--- src/rtl/load_store_unit.sv ---
// load_store_unit: turns one core-side byte-addressed load/store into a
// single word-indexed data-cache request. It builds the byte mask and
// lane-aligned store data, waits for the cache completion pulse or a timeout,
// and returns a sign/zero-extended load result with a one-cycle done pulse.
//
// Optional feature macro: LSU_MISALIGN_TRAP_EN
//   defined   : misaligned half/word accesses skip the cache and complete at
//               once with cpu_misalign=1 and cpu_rdata=0.
//   undefined : misaligned low address bits are forced aligned and
//               cpu_misalign stays 0.
module load_store_unit #(
  parameter int TIMEOUT_CYCLES = 15,
  parameter int ADDR_W         = 8
) (
  input  logic              clk,
  input  logic              rst,
  input  logic              cpu_req,
  input  logic              cpu_we,
  input  logic [2:0]        cpu_funct3,
  input  logic [31:0]       cpu_addr,
  input  logic [31:0]       cpu_wdata,
  output logic              cpu_ready,
  output logic              cpu_done,
  output logic [31:0]       cpu_rdata,
  output logic              cpu_err,
  output logic              cpu_misalign,
  output logic              dc_request,
  output logic              dc_we,
  output logic              dc_re,
  output logic              dc_load,
  output logic [3:0]        dc_mask,
  output logic [ADDR_W-1:0] dc_address,
  output logic [31:0]       dc_data_in,
  input  logic              dc_valid,
  input  logic [31:0]       dc_data_out
);

`ifdef LSU_MISALIGN_TRAP_EN
  localparam bit TRAP_EN = 1'b1;
`else
  localparam bit TRAP_EN = 1'b0;
`endif

  // Counter only has to hold 0 .. TIMEOUT_CYCLES-1.
  localparam int CNT_W = $clog2(TIMEOUT_CYCLES);

  typedef enum logic [1:0] {
    S_IDLE  = 2'd0,
    S_ISSUE = 2'd1,
    S_WAIT  = 2'd2,
    S_DONE  = 2'd3
  } state_t;

  state_t           state;
  logic [CNT_W-1:0] wait_cnt;
  logic             we_lat;
  logic [2:0]       funct3_lat;
  logic [1:0]       addr_lo;

  // Address bits above the word index never reach the cache.
  logic unused_addr_bits;
  assign unused_addr_bits = ^cpu_addr[31:ADDR_W+2];

  // Byte-lane mask; misaligned low bits are ignored (forced aligned).
  function automatic logic [3:0] calc_mask(input logic [2:0] f3, input logic [1:0] a);
    logic [3:0] m;
    case (f3[1:0])
      2'b00:   m = 4'b0001 << a;
      2'b01:   m = a[1] ? 4'b1100 : 4'b0011;
      default: m = 4'b1111;
    endcase
    return m;
  endfunction

  // Replicate the right-aligned store data across every lane of its size.
  function automatic logic [31:0] calc_wdata(input logic [2:0] f3, input logic [31:0] d);
    logic [31:0] r;
    case (f3[1:0])
      2'b00:   r = {4{d[7:0]}};
      2'b01:   r = {2{d[15:0]}};
      default: r = d;
    endcase
    return r;
  endfunction

  // Pick the addressed byte/half from the cache word and extend it.
  function automatic logic [31:0] format_load(input logic [2:0] f3, input logic [1:0] a,
                                              input logic [31:0] w);
    logic [7:0]  b;
    logic [15:0] h;
    logic [31:0] r;
    case (a)
      2'b00:   b = w[7:0];
      2'b01:   b = w[15:8];
      2'b10:   b = w[23:16];
      default: b = w[31:24];
    endcase
    h = a[1] ? w[31:16] : w[15:0];
    case (f3[1:0])
      2'b00:   r = f3[2] ? {24'h000000, b} : {{24{b[7]}}, b};
      2'b01:   r = f3[2] ? {16'h0000, h} : {{16{h[15]}}, h};
      default: r = w;
    endcase
    return r;
  endfunction

  // Half with a[0] set, or word with any low bit set, is misaligned.
  function automatic logic is_misaligned(input logic [2:0] f3, input logic [1:0] a);
    logic mis;
    case (f3[1:0])
      2'b00:   mis = 1'b0;
      2'b01:   mis = a[0];
      default: mis = (a != 2'b00);
    endcase
    return mis;
  endfunction

  // Transaction FSM; every output is a register updated here.
  always_ff @(posedge clk) begin
    if (rst) begin
      state        <= S_IDLE;
      wait_cnt     <= '0;
      we_lat       <= 1'b0;
      funct3_lat   <= 3'b000;
      addr_lo      <= 2'b00;
      cpu_ready    <= 1'b1;
      cpu_done     <= 1'b0;
      cpu_rdata    <= 32'h0000_0000;
      cpu_err      <= 1'b0;
      cpu_misalign <= 1'b0;
      dc_request   <= 1'b0;
      dc_we        <= 1'b0;
      dc_re        <= 1'b0;
      dc_load      <= 1'b0;
      dc_mask      <= 4'b0000;
      dc_address   <= '0;
      dc_data_in   <= 32'h0000_0000;
    end else begin
      case (state)
        S_IDLE: begin
          cpu_done <= 1'b0;
          if (cpu_req) begin
            we_lat       <= cpu_we;
            funct3_lat   <= cpu_funct3;
            addr_lo      <= cpu_addr[1:0];
            cpu_ready    <= 1'b0;
            cpu_err      <= 1'b0;
            cpu_misalign <= 1'b0;
            cpu_rdata    <= 32'h0000_0000;
            if (TRAP_EN && is_misaligned(cpu_funct3, cpu_addr[1:0])) begin
              // Cache is never touched; complete straight away.
              cpu_misalign <= 1'b1;
              cpu_done     <= 1'b1;
              state        <= S_DONE;
            end else begin
              dc_request <= 1'b1;
              dc_we      <= cpu_we;
              dc_re      <= ~cpu_we;
              dc_load    <= ~cpu_we;
              dc_mask    <= calc_mask(cpu_funct3, cpu_addr[1:0]);
              dc_address <= cpu_addr[ADDR_W+1:2];
              dc_data_in <= calc_wdata(cpu_funct3, cpu_wdata);
              state      <= S_ISSUE;
            end
          end else begin
            state <= S_IDLE;
          end
        end
        S_ISSUE: begin
          dc_request <= 1'b0;
          wait_cnt   <= '0;
          state      <= S_WAIT;
        end
        S_WAIT: begin
          if (dc_valid) begin
            cpu_rdata <= we_lat ? 32'h0000_0000 : format_load(funct3_lat, addr_lo, dc_data_out);
            cpu_done  <= 1'b1;
            dc_we     <= 1'b0;
            dc_re     <= 1'b0;
            dc_load   <= 1'b0;
            state     <= S_DONE;
          end else if (wait_cnt == CNT_W'(TIMEOUT_CYCLES - 1)) begin
            cpu_rdata <= 32'h0000_0000;
            cpu_err   <= 1'b1;
            cpu_done  <= 1'b1;
            dc_we     <= 1'b0;
            dc_re     <= 1'b0;
            dc_load   <= 1'b0;
            state     <= S_DONE;
          end else begin
            wait_cnt <= wait_cnt + CNT_W'(1);
          end
        end
        S_DONE: begin
          cpu_done  <= 1'b0;
          cpu_ready <= 1'b1;
          wait_cnt  <= '0;
          state     <= S_IDLE;
        end
        default: begin
          dc_request <= 1'b0;
          cpu_done   <= 1'b0;
          cpu_ready  <= 1'b1;
          wait_cnt   <= '0;
          state      <= S_IDLE;
        end
      endcase
    end
  end

endmodule

--- config.mk ---
export PLATFORM = asap7
export DESIGN_NAME = load_store_unit
export DESIGN_NICKNAME = d
export VERILOG_FILES = /design/src/rtl/load_store_unit.sv
export SDC_FILE = /design/constraint.sdc
export NUM_CORES = 1
export LEC_CHECK = 0
export BUFFER_PORTS_ARGS = -buffer_cell BUFx2_ASAP7_75t_R
export CAP_MARGIN = 20
export CORE_MARGIN = 0.75
export CORE_UTILIZATION = 50
export CORNER = BC
export DETAILED_ROUTE_END_ITERATION = 12
export PLACE_DENSITY_LB_ADDON = 0.05
export SLEW_MARGIN = 30
export SYNTH_ARGS = -nofsm -noshare
export SYNTH_HDL_FRONTEND = slang
export SYNTH_SLANG_ARGS = --single-unit
--- constraint.sdc ---
# times in ps, capacitances in fF
create_clock -name clk -period 270 [get_ports clk]
set_input_delay 27 -clock clk [delete_from_list [all_inputs] [get_ports clk]]
set_output_delay 27 -clock clk [all_outputs]
set_load 1 [all_outputs]
==> summary.txt, run 1 <==
Yosys
  – Compound-gate portion of the synthesized area: 33.1%
  – Top cell type by total area after synthesis: DFFHQNx1
  – Mapped Nets: 696
  – Post-synthesis sequential area ratio: 38.1%
  – Simple-Gate Fraction of Synth Area: 16.1%
  – Synth top area share: 38.1%
  – Synth cell count leaders: INVx1 (114), DFFHQNx1 (94), AO21x1 (67), OA211x2 (50), BUFx2 (34)
  – Mapped Cells: 592
  – Async SR Flop Fraction: 0%
  – Largest family of logic cells by synthesized area: compound AO/OA/AOI/OAI gates
  – Synth warnings: 1
  – Synth Flop Type: DFFHQNx1
  – Adder-cell area share of the yosys netlist: 0%
  – Library cells used by synthesis: 32
  – Post-Syn Area: 71.9 sq um
  – Post-synthesis xor/xnor area fraction: 0.223%
  – Synth area leaders: DFFHQNx1 (38%), AO21x1 (8.2%), OA211x2 (8.1%)
  – Synthesized flop and latch total: 94
  – Syn Area/Cell: 0.121 sq um
  – Most common cell in the netlist: INVx1

Cells and area
  – Final non-filler cell total: 831
  – # nets final: 842
  – # diodes: 0
  – Share of post-route cells with drive strength above 1: 43.1%
  – Area Growth Syn to Fin: 19.8%

Worst hold path
  – Hold wc startpoint: dc_data_out[17]
  – Min-delay worst type: in2reg
  – Worst Hold Path EP: cpu_rdata[1]
  – Hold depth: 4

Detailed routing
  – Remaining DRCs: 0
  – Routed wl M3: 766 um
  – M2 wire length: 601 um
  – Max Used Layer: M5
  – Final ANT Viol Nets: 0
  – Via density: 7.02
  – Routed vias: 5837
  – Drt wl/cell: 1.96 um
  – WL M4: 193 um
  – Routed WL: 1.63 mm
  – Starting DRC count in detailed routing: 132
  – Pre-antenna DRT Iters: 4

Power
  – P_sw: 0.376 mW
  – Maximum VDD drop: 0.00479 V
  – Clk pwr share: 29.3%
  – Sequential cell fraction of total power: 44.6%
  – Leakage: 52.0 nW
  – Cell area power density: 15500 nW/um^2
  – Switch share: 28.1%
  – Logic pwr share: 26.1%
  – Pint: 0.962 mW

GRT
  – Vias in the first global route: 5608
  – Largest net degree at the start of global routing: 35
  – First-pass GRT wire length: 2.56 mm
  – GRT Total Usage: 11.1%
  – Gr ovfl total: 0

STA
  – Hold Vio Cnt, Final: 0
  – Crit share post-route: 83.4%
  – Worst-margin pin slew: 129 ps
  – RSZ-0062 raised after global routing: no
  – # setup viols final: 0
  – Fin crit period: 225 ps
  – Max Slew Vio Count: 0
  – Max Clock Freq: 4440 MHz
  – Worst slew margin: 59.8%
  – Setup TNS Final: 0 ps
  – Clock Skew: 3.09 ps

CTS
  – H-tree Lvls: 3
  – CTS Buf Count: 9
  – Worst-skew pair later-pin latency: 49 ps
  – CTS clk-pin slew, worst paths: 21 ps
  – Root Buffer: BUFx4
  – CTS tree: built
  – CTS Sinks: 94
  – Clk buf depth: 2

Placed design
  – GPL Wtd Cong: 0.596
  – DP Cell Count: 812
  – Placed wire-length estimate: 1.24 mm
  – Port bufs: 164

Critical path
  – Slowest cell on crit path: DFFHQNx1
  – CP endpoint kind: flip-flop
  – Critical Path RT: 318 ps
  – R2R cell count: 6
  – Setup crit start kind: flip-flop
  – FF-to-FF End: dc_data_in[29]
  – Crit-path max FO: 24
  – Family with the most delay on the worst path: compound AO/OA/AOI/OAI gates
  – CP Cell Sequence: INVx5 -> BUFx3 -> OR2x6 -> AO21x1 -> AO221x1 -> OA211x2
  – Max stage delay on crit path: 68 ps
  – CP Class: reg2reg
  – R2r startpoint: state[0]
  – Arrival time worst endpoint: 273 ps
  – Flop2flop setup slack: 45 ps
  – Buf/Inv on CP: 2

Floorplanning
  – Die Y: 13.5 um
  – Site Rows: 44
  – Horiz. Die Dim: 13.5 um
  – IO Pins: 188
  – Core ar.: 142 sq um
  – Initial core utilization: 50.7%
  – Die area: 182 sq um

Status
  – Outcome: complete, no violations

Run
  – Max Cap Viol: 0
==> stage by stage <==
stage	utilization [%]	setup WS (ps)	cell area, sq um	power [mW]	hold slack, ps
2_1_floorplan	-	94.9	71.9	0.883	34.0
3_3_place_gp	59.0	48.9	83.6	0.962	35.2
3_5_place_dp	59.0	46.1	83.6	0.965	35.4
4_1_cts	60.7	49.7	86.0	1.34	0.381
5_1_grt	60.8	37.9	86.2	1.38	1.25
6_report	60.8	44.9	86.2	1.34	3.14
==> sequential cells by signal, summed over array words and instances, names as in the netlist <==
| register | flops |
|---|---|
| cpu_err | 1 |
| state | 2 |
| dc_request | 1 |
| cpu_done | 1 |
| dc_mask | 4 |
| we_lat | 1 |
| dc_data_in | 32 |
| dc_address | 8 |
| cpu_rdata | 32 |
| dc_load | 1 |
| funct3_lat | 3 |
| cpu_ready | 1 |
| dc_we | 1 |
| wait_cnt | 4 |
| addr_lo | 2 |
==> layout by cell type (no fill, tap or decap) <==
master	n
OA22x2	3
NAND3x1	1
TIELOx1	1
OA21x2	13
OR2x2	28
BUFx2	169
AND5x1	1
OR4x1	3
AO221x1	16
NOR2x1	7
AO21x1	67
OA211x2	50
BUFx3	12
NAND2x1	28
XNOR2x2	1
INVx1	114
DFFHQNx1	94
AOI22x1	9
AND4x1	3
AND3x1	10
OA222x2	8
BUFx24	2
OR2x6	1
AO32x1	4
INVx5	1
OR3x1	27
AOI211x1	1
BUFx4	9
BUFx4f	3
AND2x2	20
OAI22x1	10
AO22x1	4
AOI21x1	23
==> per-layer routing <==
layer	track usage [%]	up-vias
M7	0	-
M6	0	0
M5	3.83	0
M4	4.72	84
M3	22.0	405
M2	23.5	3036
M1	-	2312
==> worst register-to-register path, delay by kind of cell, from the launching register on <==
kind                   cells  stage delay (ps)
DFF                        1               68
and+or+nand+nor            1               34
AOI/OAI and AO/OA          3               78
buffers and inverters      2               45
==> area by class of cell <==
type                            count  area, sq um
Fill cell                         825         55.6
Multi-Input combinational cell    338         35.5
Sequential cell                    94         27.4
Timing Repair Buffer              179         13.2
Inverter                          115         5.09
Tap cell                           88         2.57
Clock buffer                       16         2.29
Tie cell                            1       0.0437
==> worst max-delay path by stage <==
| stage | startpoint | end | slack (ps) | depth (start not counted) |
|---|---|---|---|---|
| global placement | state[0] | dc_data_in[29] | 49 | 6 |
| detailed placement | state[0] | dc_data_in[29] | 46 | 6 |
| floorplan | addr_lo[0] | cpu_rdata[7] | 95 | 5 |
| global route | state[0] | dc_data_in[25] | 38 | 6 |
| CTS | state[0] | cpu_rdata[0] | 50 | 5 |
| finish | state[0] | dc_data_in[29] | 45 | 6 |
==> logic make-up (layout without fill, tap and decap cells) <==
family,Yosys count,count (layout)
compound gates,208,208
xor+xnor,1,1
buf+inv,159,310
flops,94,94
other cells,1,1
simple gates,129,129
==> power by group through the flow <==
stage,Combinational [mW],Sequential (mW),Clock (mW)
after floorplan,0.273,0.609,0
after global placement,0.345,0.617,0
after detailed placement,0.347,0.618,0
after CTS,0.349,0.597,0.396
after global routing,0.366,0.599,0.411
final,0.349,0.597,0.392
==> timing repair <==
action	4_1_cts	5_1_grt
hold buffers	1	2
hold endpoints to repair	2	2
resized for setup	0	0
setup buffers	0	0
No activity file was read; power rests on OpenSTA's default activity.
==> run 2: changes to the inputs <==
clock period = 210 ps   (was 270 ps; I/O delays follow)
==> run 2 against run 1 <==
  * Fmax rose by 13%
  * Via count increased by 0.50%
  * Design area grew 1.5%
  * Worst setup slack got worse by 34 ps
  * Combinational power up 33%
  * Non-clock buffer count rose by 18
  * Register-to-register slack got worse by 34 ps
  * Final cell count is 2.2% higher
  * Sequential share of layout area fell by 0.48 points
  * Total power up 27%
  * First-iteration DRC count unchanged
  * Global-route usage barely moved
==> summary.txt, run 2 (synthesized netlist as in run 1, its figures left out) <==
Status
  – Outcome: complete, no violations

Critical path
  – Max stage delay on crit path: 59 ps (-10 ps)
  – Setup crit start kind: flip-flop
  – Critical Path RT: 246 ps (-72 ps)
  – Slowest cell on crit path: DFFHQNx1
  – CP Class: reg2reg
  – Critical Path Start: state[1]
  – CP Cell Sequence: INVx1 -> OA21x2 -> OA21x2 -> BUFx3 -> OA22x2 -> AOI21x1
  – Dominant cell type by count on the critical path: OA21x2
  – CP endpoint kind: flip-flop
  – Crit-path max FO: 19 (-21%)
  – Arrival time worst endpoint: 235 ps (-38 ps)
  – R2r startpoint: state[1]

Placed design
  – GPL Wtd Cong: 0.589 (-1.3%)
  – DP Cell Count: 816 (+0.49%)
  – Port bufs: 164 (unchanged)
  – Placed wire-length estimate: 1.23 mm (-0.94%)

Cells and area
  – Most common cell after layout, fill and taps aside: BUFx2
  – Final non-filler cell total: 849 (+2.2%)
  – Area Growth Syn to Fin: 21.7%
  – # nets final: 860 (+2.1%)
  – Area used by multi-input combinational logic: 35.5 sq um (unchanged)
  – # diodes: 0 (unchanged)
  – Sequential cell area: 27.4 sq um (unchanged)
  – Share of post-route cells with drive strength above 1: 44.4% (+1.3 points)
  – Final core utilization: 61.7% (+0.93 points)
  – Regs by FF count: cpu_rdata: 32 flops, dc_data_in: 32 flops, dc_address: 8 flops
  – Most frequent cells in the layout: BUFx2 (184), INVx1 (114), DFFHQNx1 (94)
  – Fillcell total: 818 (-0.85%)

Power
  – Leakage: 53.1 nW (+2.0%)
  – Cell area power density: 19500 nW/um^2 (+25%)
  – Maximum VDD drop: 0.00462 V (-3.6%)

Floorplanning
  – Horiz. Die Dim: 13.5 um (unchanged)
  – Site Rows: 44 (unchanged)
  – Core ar.: 142 sq um (unchanged)
  – IO Pins: 188 (unchanged)
  – Initial core utilization: 50.7% (unchanged)
  – Die Y: 13.5 um (unchanged)
  – Die area: 182 sq um (unchanged)

STA
  – RSZ-0062 raised after global routing: no
  – Crit share post-route: 94.9% (+12 points)
  – Max Clock Freq: 5020 MHz (+13%)
  – # setup viols final: 0 (unchanged)
  – Worst slew margin: 60.7% (+0.88 points)
  – Max Slew Vio Count: 0 (unchanged)
  – Hold Vio Cnt, Final: 0 (unchanged)
  – Fin crit period: 199 ps (-25.9 ps)
  – Setup TNS Final: 0 ps (unchanged)
  – Clock Skew: 2.70 ps (-0.393 ps)
  – Worst-margin pin slew: 126 ps (-2.80 ps)

Worst hold path
  – Hold wc startpoint: dc_data_out[6]
  – Min-delay worst type: in2reg

Detailed routing
  – Starting DRC count in detailed routing: 132 (unchanged)
  – Remaining DRCs: 0 (unchanged)
  – Routed WL: 1.63 mm (+0.55%)
  – Pre-antenna DRT Iters: 4 (unchanged)
  – WL M4: 202 um (+4.7%)
  – Via density: 6.91 (-1.6%)
  – Routed vias: 5866 (+0.50%)
  – Final ANT Viol Nets: 0 (unchanged)
  – M2 wire length: 594 um (-1.2%)
  – Drt wl/cell: 1.92 um (-1.6%)
  – Routed wl M3: 769 um (+0.39%)

GRT
  – Vias in the first global route: 5657 (+0.87%)
  – GRT Total Usage: 11.1% (+0.046 points)
  – First-pass GRT wire length: 2.58 mm (+0.70%)
  – Largest net degree at the start of global routing: 46 (+31%)
  – Gr ovfl total: 0 (unchanged)

CTS
  – CTS clk-pin slew, worst paths: 20 ps (about the same)
  – CTS Buf Count: 9 (unchanged)
  – Worst-skew pair later-pin latency: 49 ps (about the same)
  – H-tree Lvls: 3 (unchanged)
  – Root Buffer: BUFx4
  – Clk buf depth: 2 (unchanged)
  – CTS Sinks: 94 (unchanged)
  – CTS tree: built
  – Resized cells post-CTS: 0 (unchanged)

Run
  – Max Cap Viol: 0 (unchanged)
## run 2: cell types whose count changed in the layout (fill, tap and decap cells not counted), sizes merged
| cell | previous run | this run |
|---|---|---|
| BUF | 195 | 212 |
| INV | 115 | 116 |
## run 2: layer usage
layer	vias up	part of all wire [%]	track usage, %
M1	2348	-	-
M2	2992	36	24.0
M3	440	47	22.0
M4	84	12	4.86
M5	2	4.1	3.58
M6	0	0	0
M7	-	0	0
## run 2: final timing paths
kind                  end  cells past startpoint  slack [ps]
min reg2reg  cpu_rdata[9]                      1          35
max          cpu_rdata[6]                      6          11
max reg2reg  cpu_rdata[6]                      6          11
min          cpu_rdata[6]                      4           2
## run 2: area by class of cell
type / count / area share [%]
Clock buffer: 15 / 2.33
Inverter: 115 / 5.82
Tap cell: 88 / 2.93
Sequential cell: 94 / 31.3
Clock inverter: 1 / 0.0833
Timing Repair Buffer: 197 / 16.8
Multi-Input combinational cell: 338 / 40.6
Tie cell: 1 / 0.0500
## run 2: stage by stage
step	instance area, sq um	setup WS [ps]	hold WS [ps]	power, mW
5_1_grt	87.5	4.33	0.222	1.75
6_report	87.5	10.8	2.38	1.70
2_1_floorplan	71.9	34.9	28.0	1.13
3_5_place_dp	84.1	13.7	35.5	1.24
3_3_place_gp	84.1	15.4	35.2	1.24
4_1_cts	87.2	13.1	0.114	1.71
## run 2: where the power goes
group | switching [mW] | internal (mW) | total [mW]
Sequential | 0.0220 | 0.740 | 0.762
Combinational | 0.234 | 0.230 | 0.465
Clock | 0.228 | 0.250 | 0.478
## run 2: repair_timing
item / CTS / global route
hold buffers: 14 / 3
hold endpoints to repair: 18 / 3
setup buffers: 0 / 0
## run 2: worst max-delay path: cells and delay by family (launching register included)
kind	cells	cell delay, ps
AO/OA/AOI/OAI	4	74
buffers and inverters	2	51
flip-flops	1	59
==> run 3: changes to the inputs <==
BUFFER_PORTS_ARGS = default   (was -buffer_cell BUFx2_ASAP7_75t_R)
CORE_MARGIN = default   (was 0.75)
DONT_BUFFER_PORTS = 1   (was default)
GPL_TIMING_DRIVEN = 0   (was default)
==> run 3 against run 2 <==
  * Clock skew is 0.054 ps higher
  * Die area is 7.5% higher
  * Via count is 0.27% lower
  * Fmax is 3.2% lower
  * Count of clock-buffer cells in the layout is 2 lower
  * Register-to-register slack worse by 7 ps
  * Sequential cell count stayed put
  * Critical endpoint is now dc_load
  * Sequential power hardly changed
==> summary.txt, run 3 (synthesized netlist as in run 1, its figures left out) <==
CTS
  – Resized cells post-CTS: 0 (unchanged)
  – CTS clk-pin slew, worst paths: 20 ps (about the same)
  – # Post-CTS Setup Buffers: 0 (unchanged)
  – CTS Sinks: 94 (unchanged)
  – Worst-skew pair later-pin latency: 48 ps (about the same)
  – H-tree Lvls: 3 (unchanged)
  – Hold Buf Count CTS: 93 (+79)
  – Root Buffer: BUFx4
  – CTS Buf Count: 9 (unchanged)
  – CTS tree: built
  – Clk buf depth: 2 (unchanged)

Critical path
  – Max stage delay on crit path: 41 ps (-18 ps)
  – R2R cell count: 9 (+3)
  – Dominant cell type by count on the critical path: BUFx2
  – Flop2flop setup slack: 4 ps (-7 ps)
  – Critical Path RT: 252 ps (+6 ps)
  – Arrival time worst endpoint: 247 ps (+12 ps)
  – Setup crit start kind: flip-flop
  – R2r startpoint: state[0]
  – Slowest cell on crit path: DFFHQNx1
  – FF-to-FF End: dc_load
  – Crit-path max FO: 10 (-9)
  – CP endpoint kind: flip-flop
  – CP Cell Sequence: BUFx6f -> INVx5 -> OR3x1 -> OA21x2 -> BUFx3 -> OAI22x1 -> BUFx2 -> AND2x2 -> BUFx2
  – CP Class: reg2reg

Detailed routing
  – Routed vias: 5850 (-0.27%)
  – Drt wl/cell: 2.31 um (+20%)
  – Pre-antenna DRT Iters: 4 (unchanged)
  – Final ANT Viol Nets: 0 (unchanged)
  – Routed wl M3: 860 um (+12%)
  – WL M4: 259 um (+28%)
  – M2 wire length: 627 um (+5.6%)
  – Starting DRC count in detailed routing: 201 (+52%)
  – Via density: 7.38 (+6.8%)
  – Remaining DRCs: 0 (unchanged)
  – Routed WL: 1.83 mm (+12%)

Cells and area
  – # diodes: 0 (unchanged)
  – Regs by FF count: cpu_rdata: 32 flops, dc_data_in: 32 flops, dc_address: 8 flops
  – Final non-filler cell total: 793 (-6.6%)
  – Design area: 83.4 sq um (-4.7%)
  – Final core utilization: 58.8% (-2.9 points)
  – Share of post-route cells with drive strength above 1: 40.0% (-4.4 points)
  – Area Growth Syn to Fin: 16.0%
  – Most frequent cells in the layout: BUFx2 (132), INVx1 (114), DFFHQNx1 (94)
  – Most common cell after layout, fill and taps aside: BUFx2
  – Fillcell total: 804 (-1.7%)
  – # nets final: 805 (-6.4%)

Placed design
  – GPL Wtd Cong: 0.617 (+4.7%)
  – DP Cell Count: 680 (-17%)
  – DP Area: 74.5 sq um (-11%)
  – Placed wire-length estimate: 1.35 mm (+10%)
  – Port bufs: 0 (-100%)
  – Pre-CTS WS: 18.3 ps (+4.58 ps)

Floorplanning
  – Core ar.: 142 sq um (unchanged)
  – Site Rows: 44 (unchanged)
  – Initial core utilization: 50.7% (unchanged)
  – Die Y: 14.0 um (+3.7%)
  – Die area: 196 sq um (+7.5%)
  – Horiz. Die Dim: 14.0 um (+3.7%)
  – IO Pins: 188 (unchanged)

GRT
  – Gr ovfl total: 0 (unchanged)
  – Vias in the first global route: 5519 (-2.4%)
  – Largest net degree at the start of global routing: 15 (-67%)
  – GRT Total Usage: 11.2% (+0.12 points)
  – First-pass GRT wire length: 2.76 mm (+7.0%)

Power
  – Maximum VDD drop: 0.00466 V (+0.90%)
  – Leakage: 50.5 nW (-4.8%)
  – Tot Pwr: 1.64 mW (-4.1%)
  – Cell area power density: 19600 nW/um^2 (+0.62%)

STA
  – RSZ-0062 raised after global routing: no
  – Worst-margin pin slew: 77.9 ps (-47.9 ps)
  – Fin crit period: 206 ps (+6.61 ps)
  – Hold Vio Cnt, Final: 0 (unchanged)
  – Final Hold Slack: 1.45 ps (-0.928 ps)
  – Setup TNS Final: 0 ps (unchanged)
  – Crit share post-route: 98.0% (+3.1 points)
  – # setup viols final: 0 (unchanged)
  – Worst slew margin: 75.6% (+15 points)
  – Setup ws final: 4.19 ps (-6.61 ps)
  – Clock Skew: 2.75 ps (+0.0539 ps)
  – Max Slew Vio Count: 0 (unchanged)
  – Max Clock Freq: 4860 MHz (-3.2%)

Worst hold path
  – Hold depth: 4 (unchanged)
  – Worst Hold Path EP: cpu_rdata[26]
  – Min-delay worst type: in2reg
  – Hold wc startpoint: dc_data_out[26]

Run
  – Max Cap Viol: 0 (unchanged)

Status
  – Outcome: complete, no violations
run 3: changes by cell type in the layout (fill, tap and decap cells not counted), sizes merged:
| cell | delta |
|---|---|
| INV | +1 |
| BUF | -57 |
run 3: area by class of cell:
class,instances,area (sq um),share of cell area (%)
clock inverter,2,0.146,0.175
multi-input combinational,338,35.5,42.6
clock buffer,13,1.62,1.94
tap,88,2.57,3.08
buffer,44,3.82,4.58
timing repair buffer,98,7.14,8.57
inverter,115,5.09,6.10
tie,1,0.0437,0.0525
sequential,94,27.4,32.9
run 3: critical path: cells and delay by family (launching register included):
| family | cells | cell delay [ps] |
|---|---|---|
| buf+inv | 5 | 78 |
| flops | 1 | 41 |
| simple gates | 2 | 39 |
| compound gates | 2 | 38 |
run 3: report_power, final:
group	switching (mW)	total [mW]	internal, mW
clock network	0.230	0.424	0.195
logic	0.233	0.451	0.218
registers	0.0195	0.759	0.740
run 3: per-layer routing:
| layer | track usage, % | part of all wire, % | vias up |
|---|---|---|---|
| M5 | 3.67 | 4.4 | 2 |
| M2 | 22.4 | 34 | 3046 |
| M7 | 0 | 0 | - |
| M6 | 0 | 0 | 0 |
| M1 | - | - | 2237 |
| M4 | 5.64 | 14 | 97 |
| M3 | 23.1 | 47 | 468 |
run 3: how the worst max path moves through the flow:
stage	from	end	slack [ps]
after detailed placement	addr_lo[0]	cpu_rdata[7]	18
final	state[0]	dc_load	4
after global routing	state[0]	dc_load	0.3
after floorplan	addr_lo[0]	cpu_rdata[7]	35
after global placement	addr_lo[0]	cpu_rdata[7]	21
after CTS	state[0]	dc_load	7
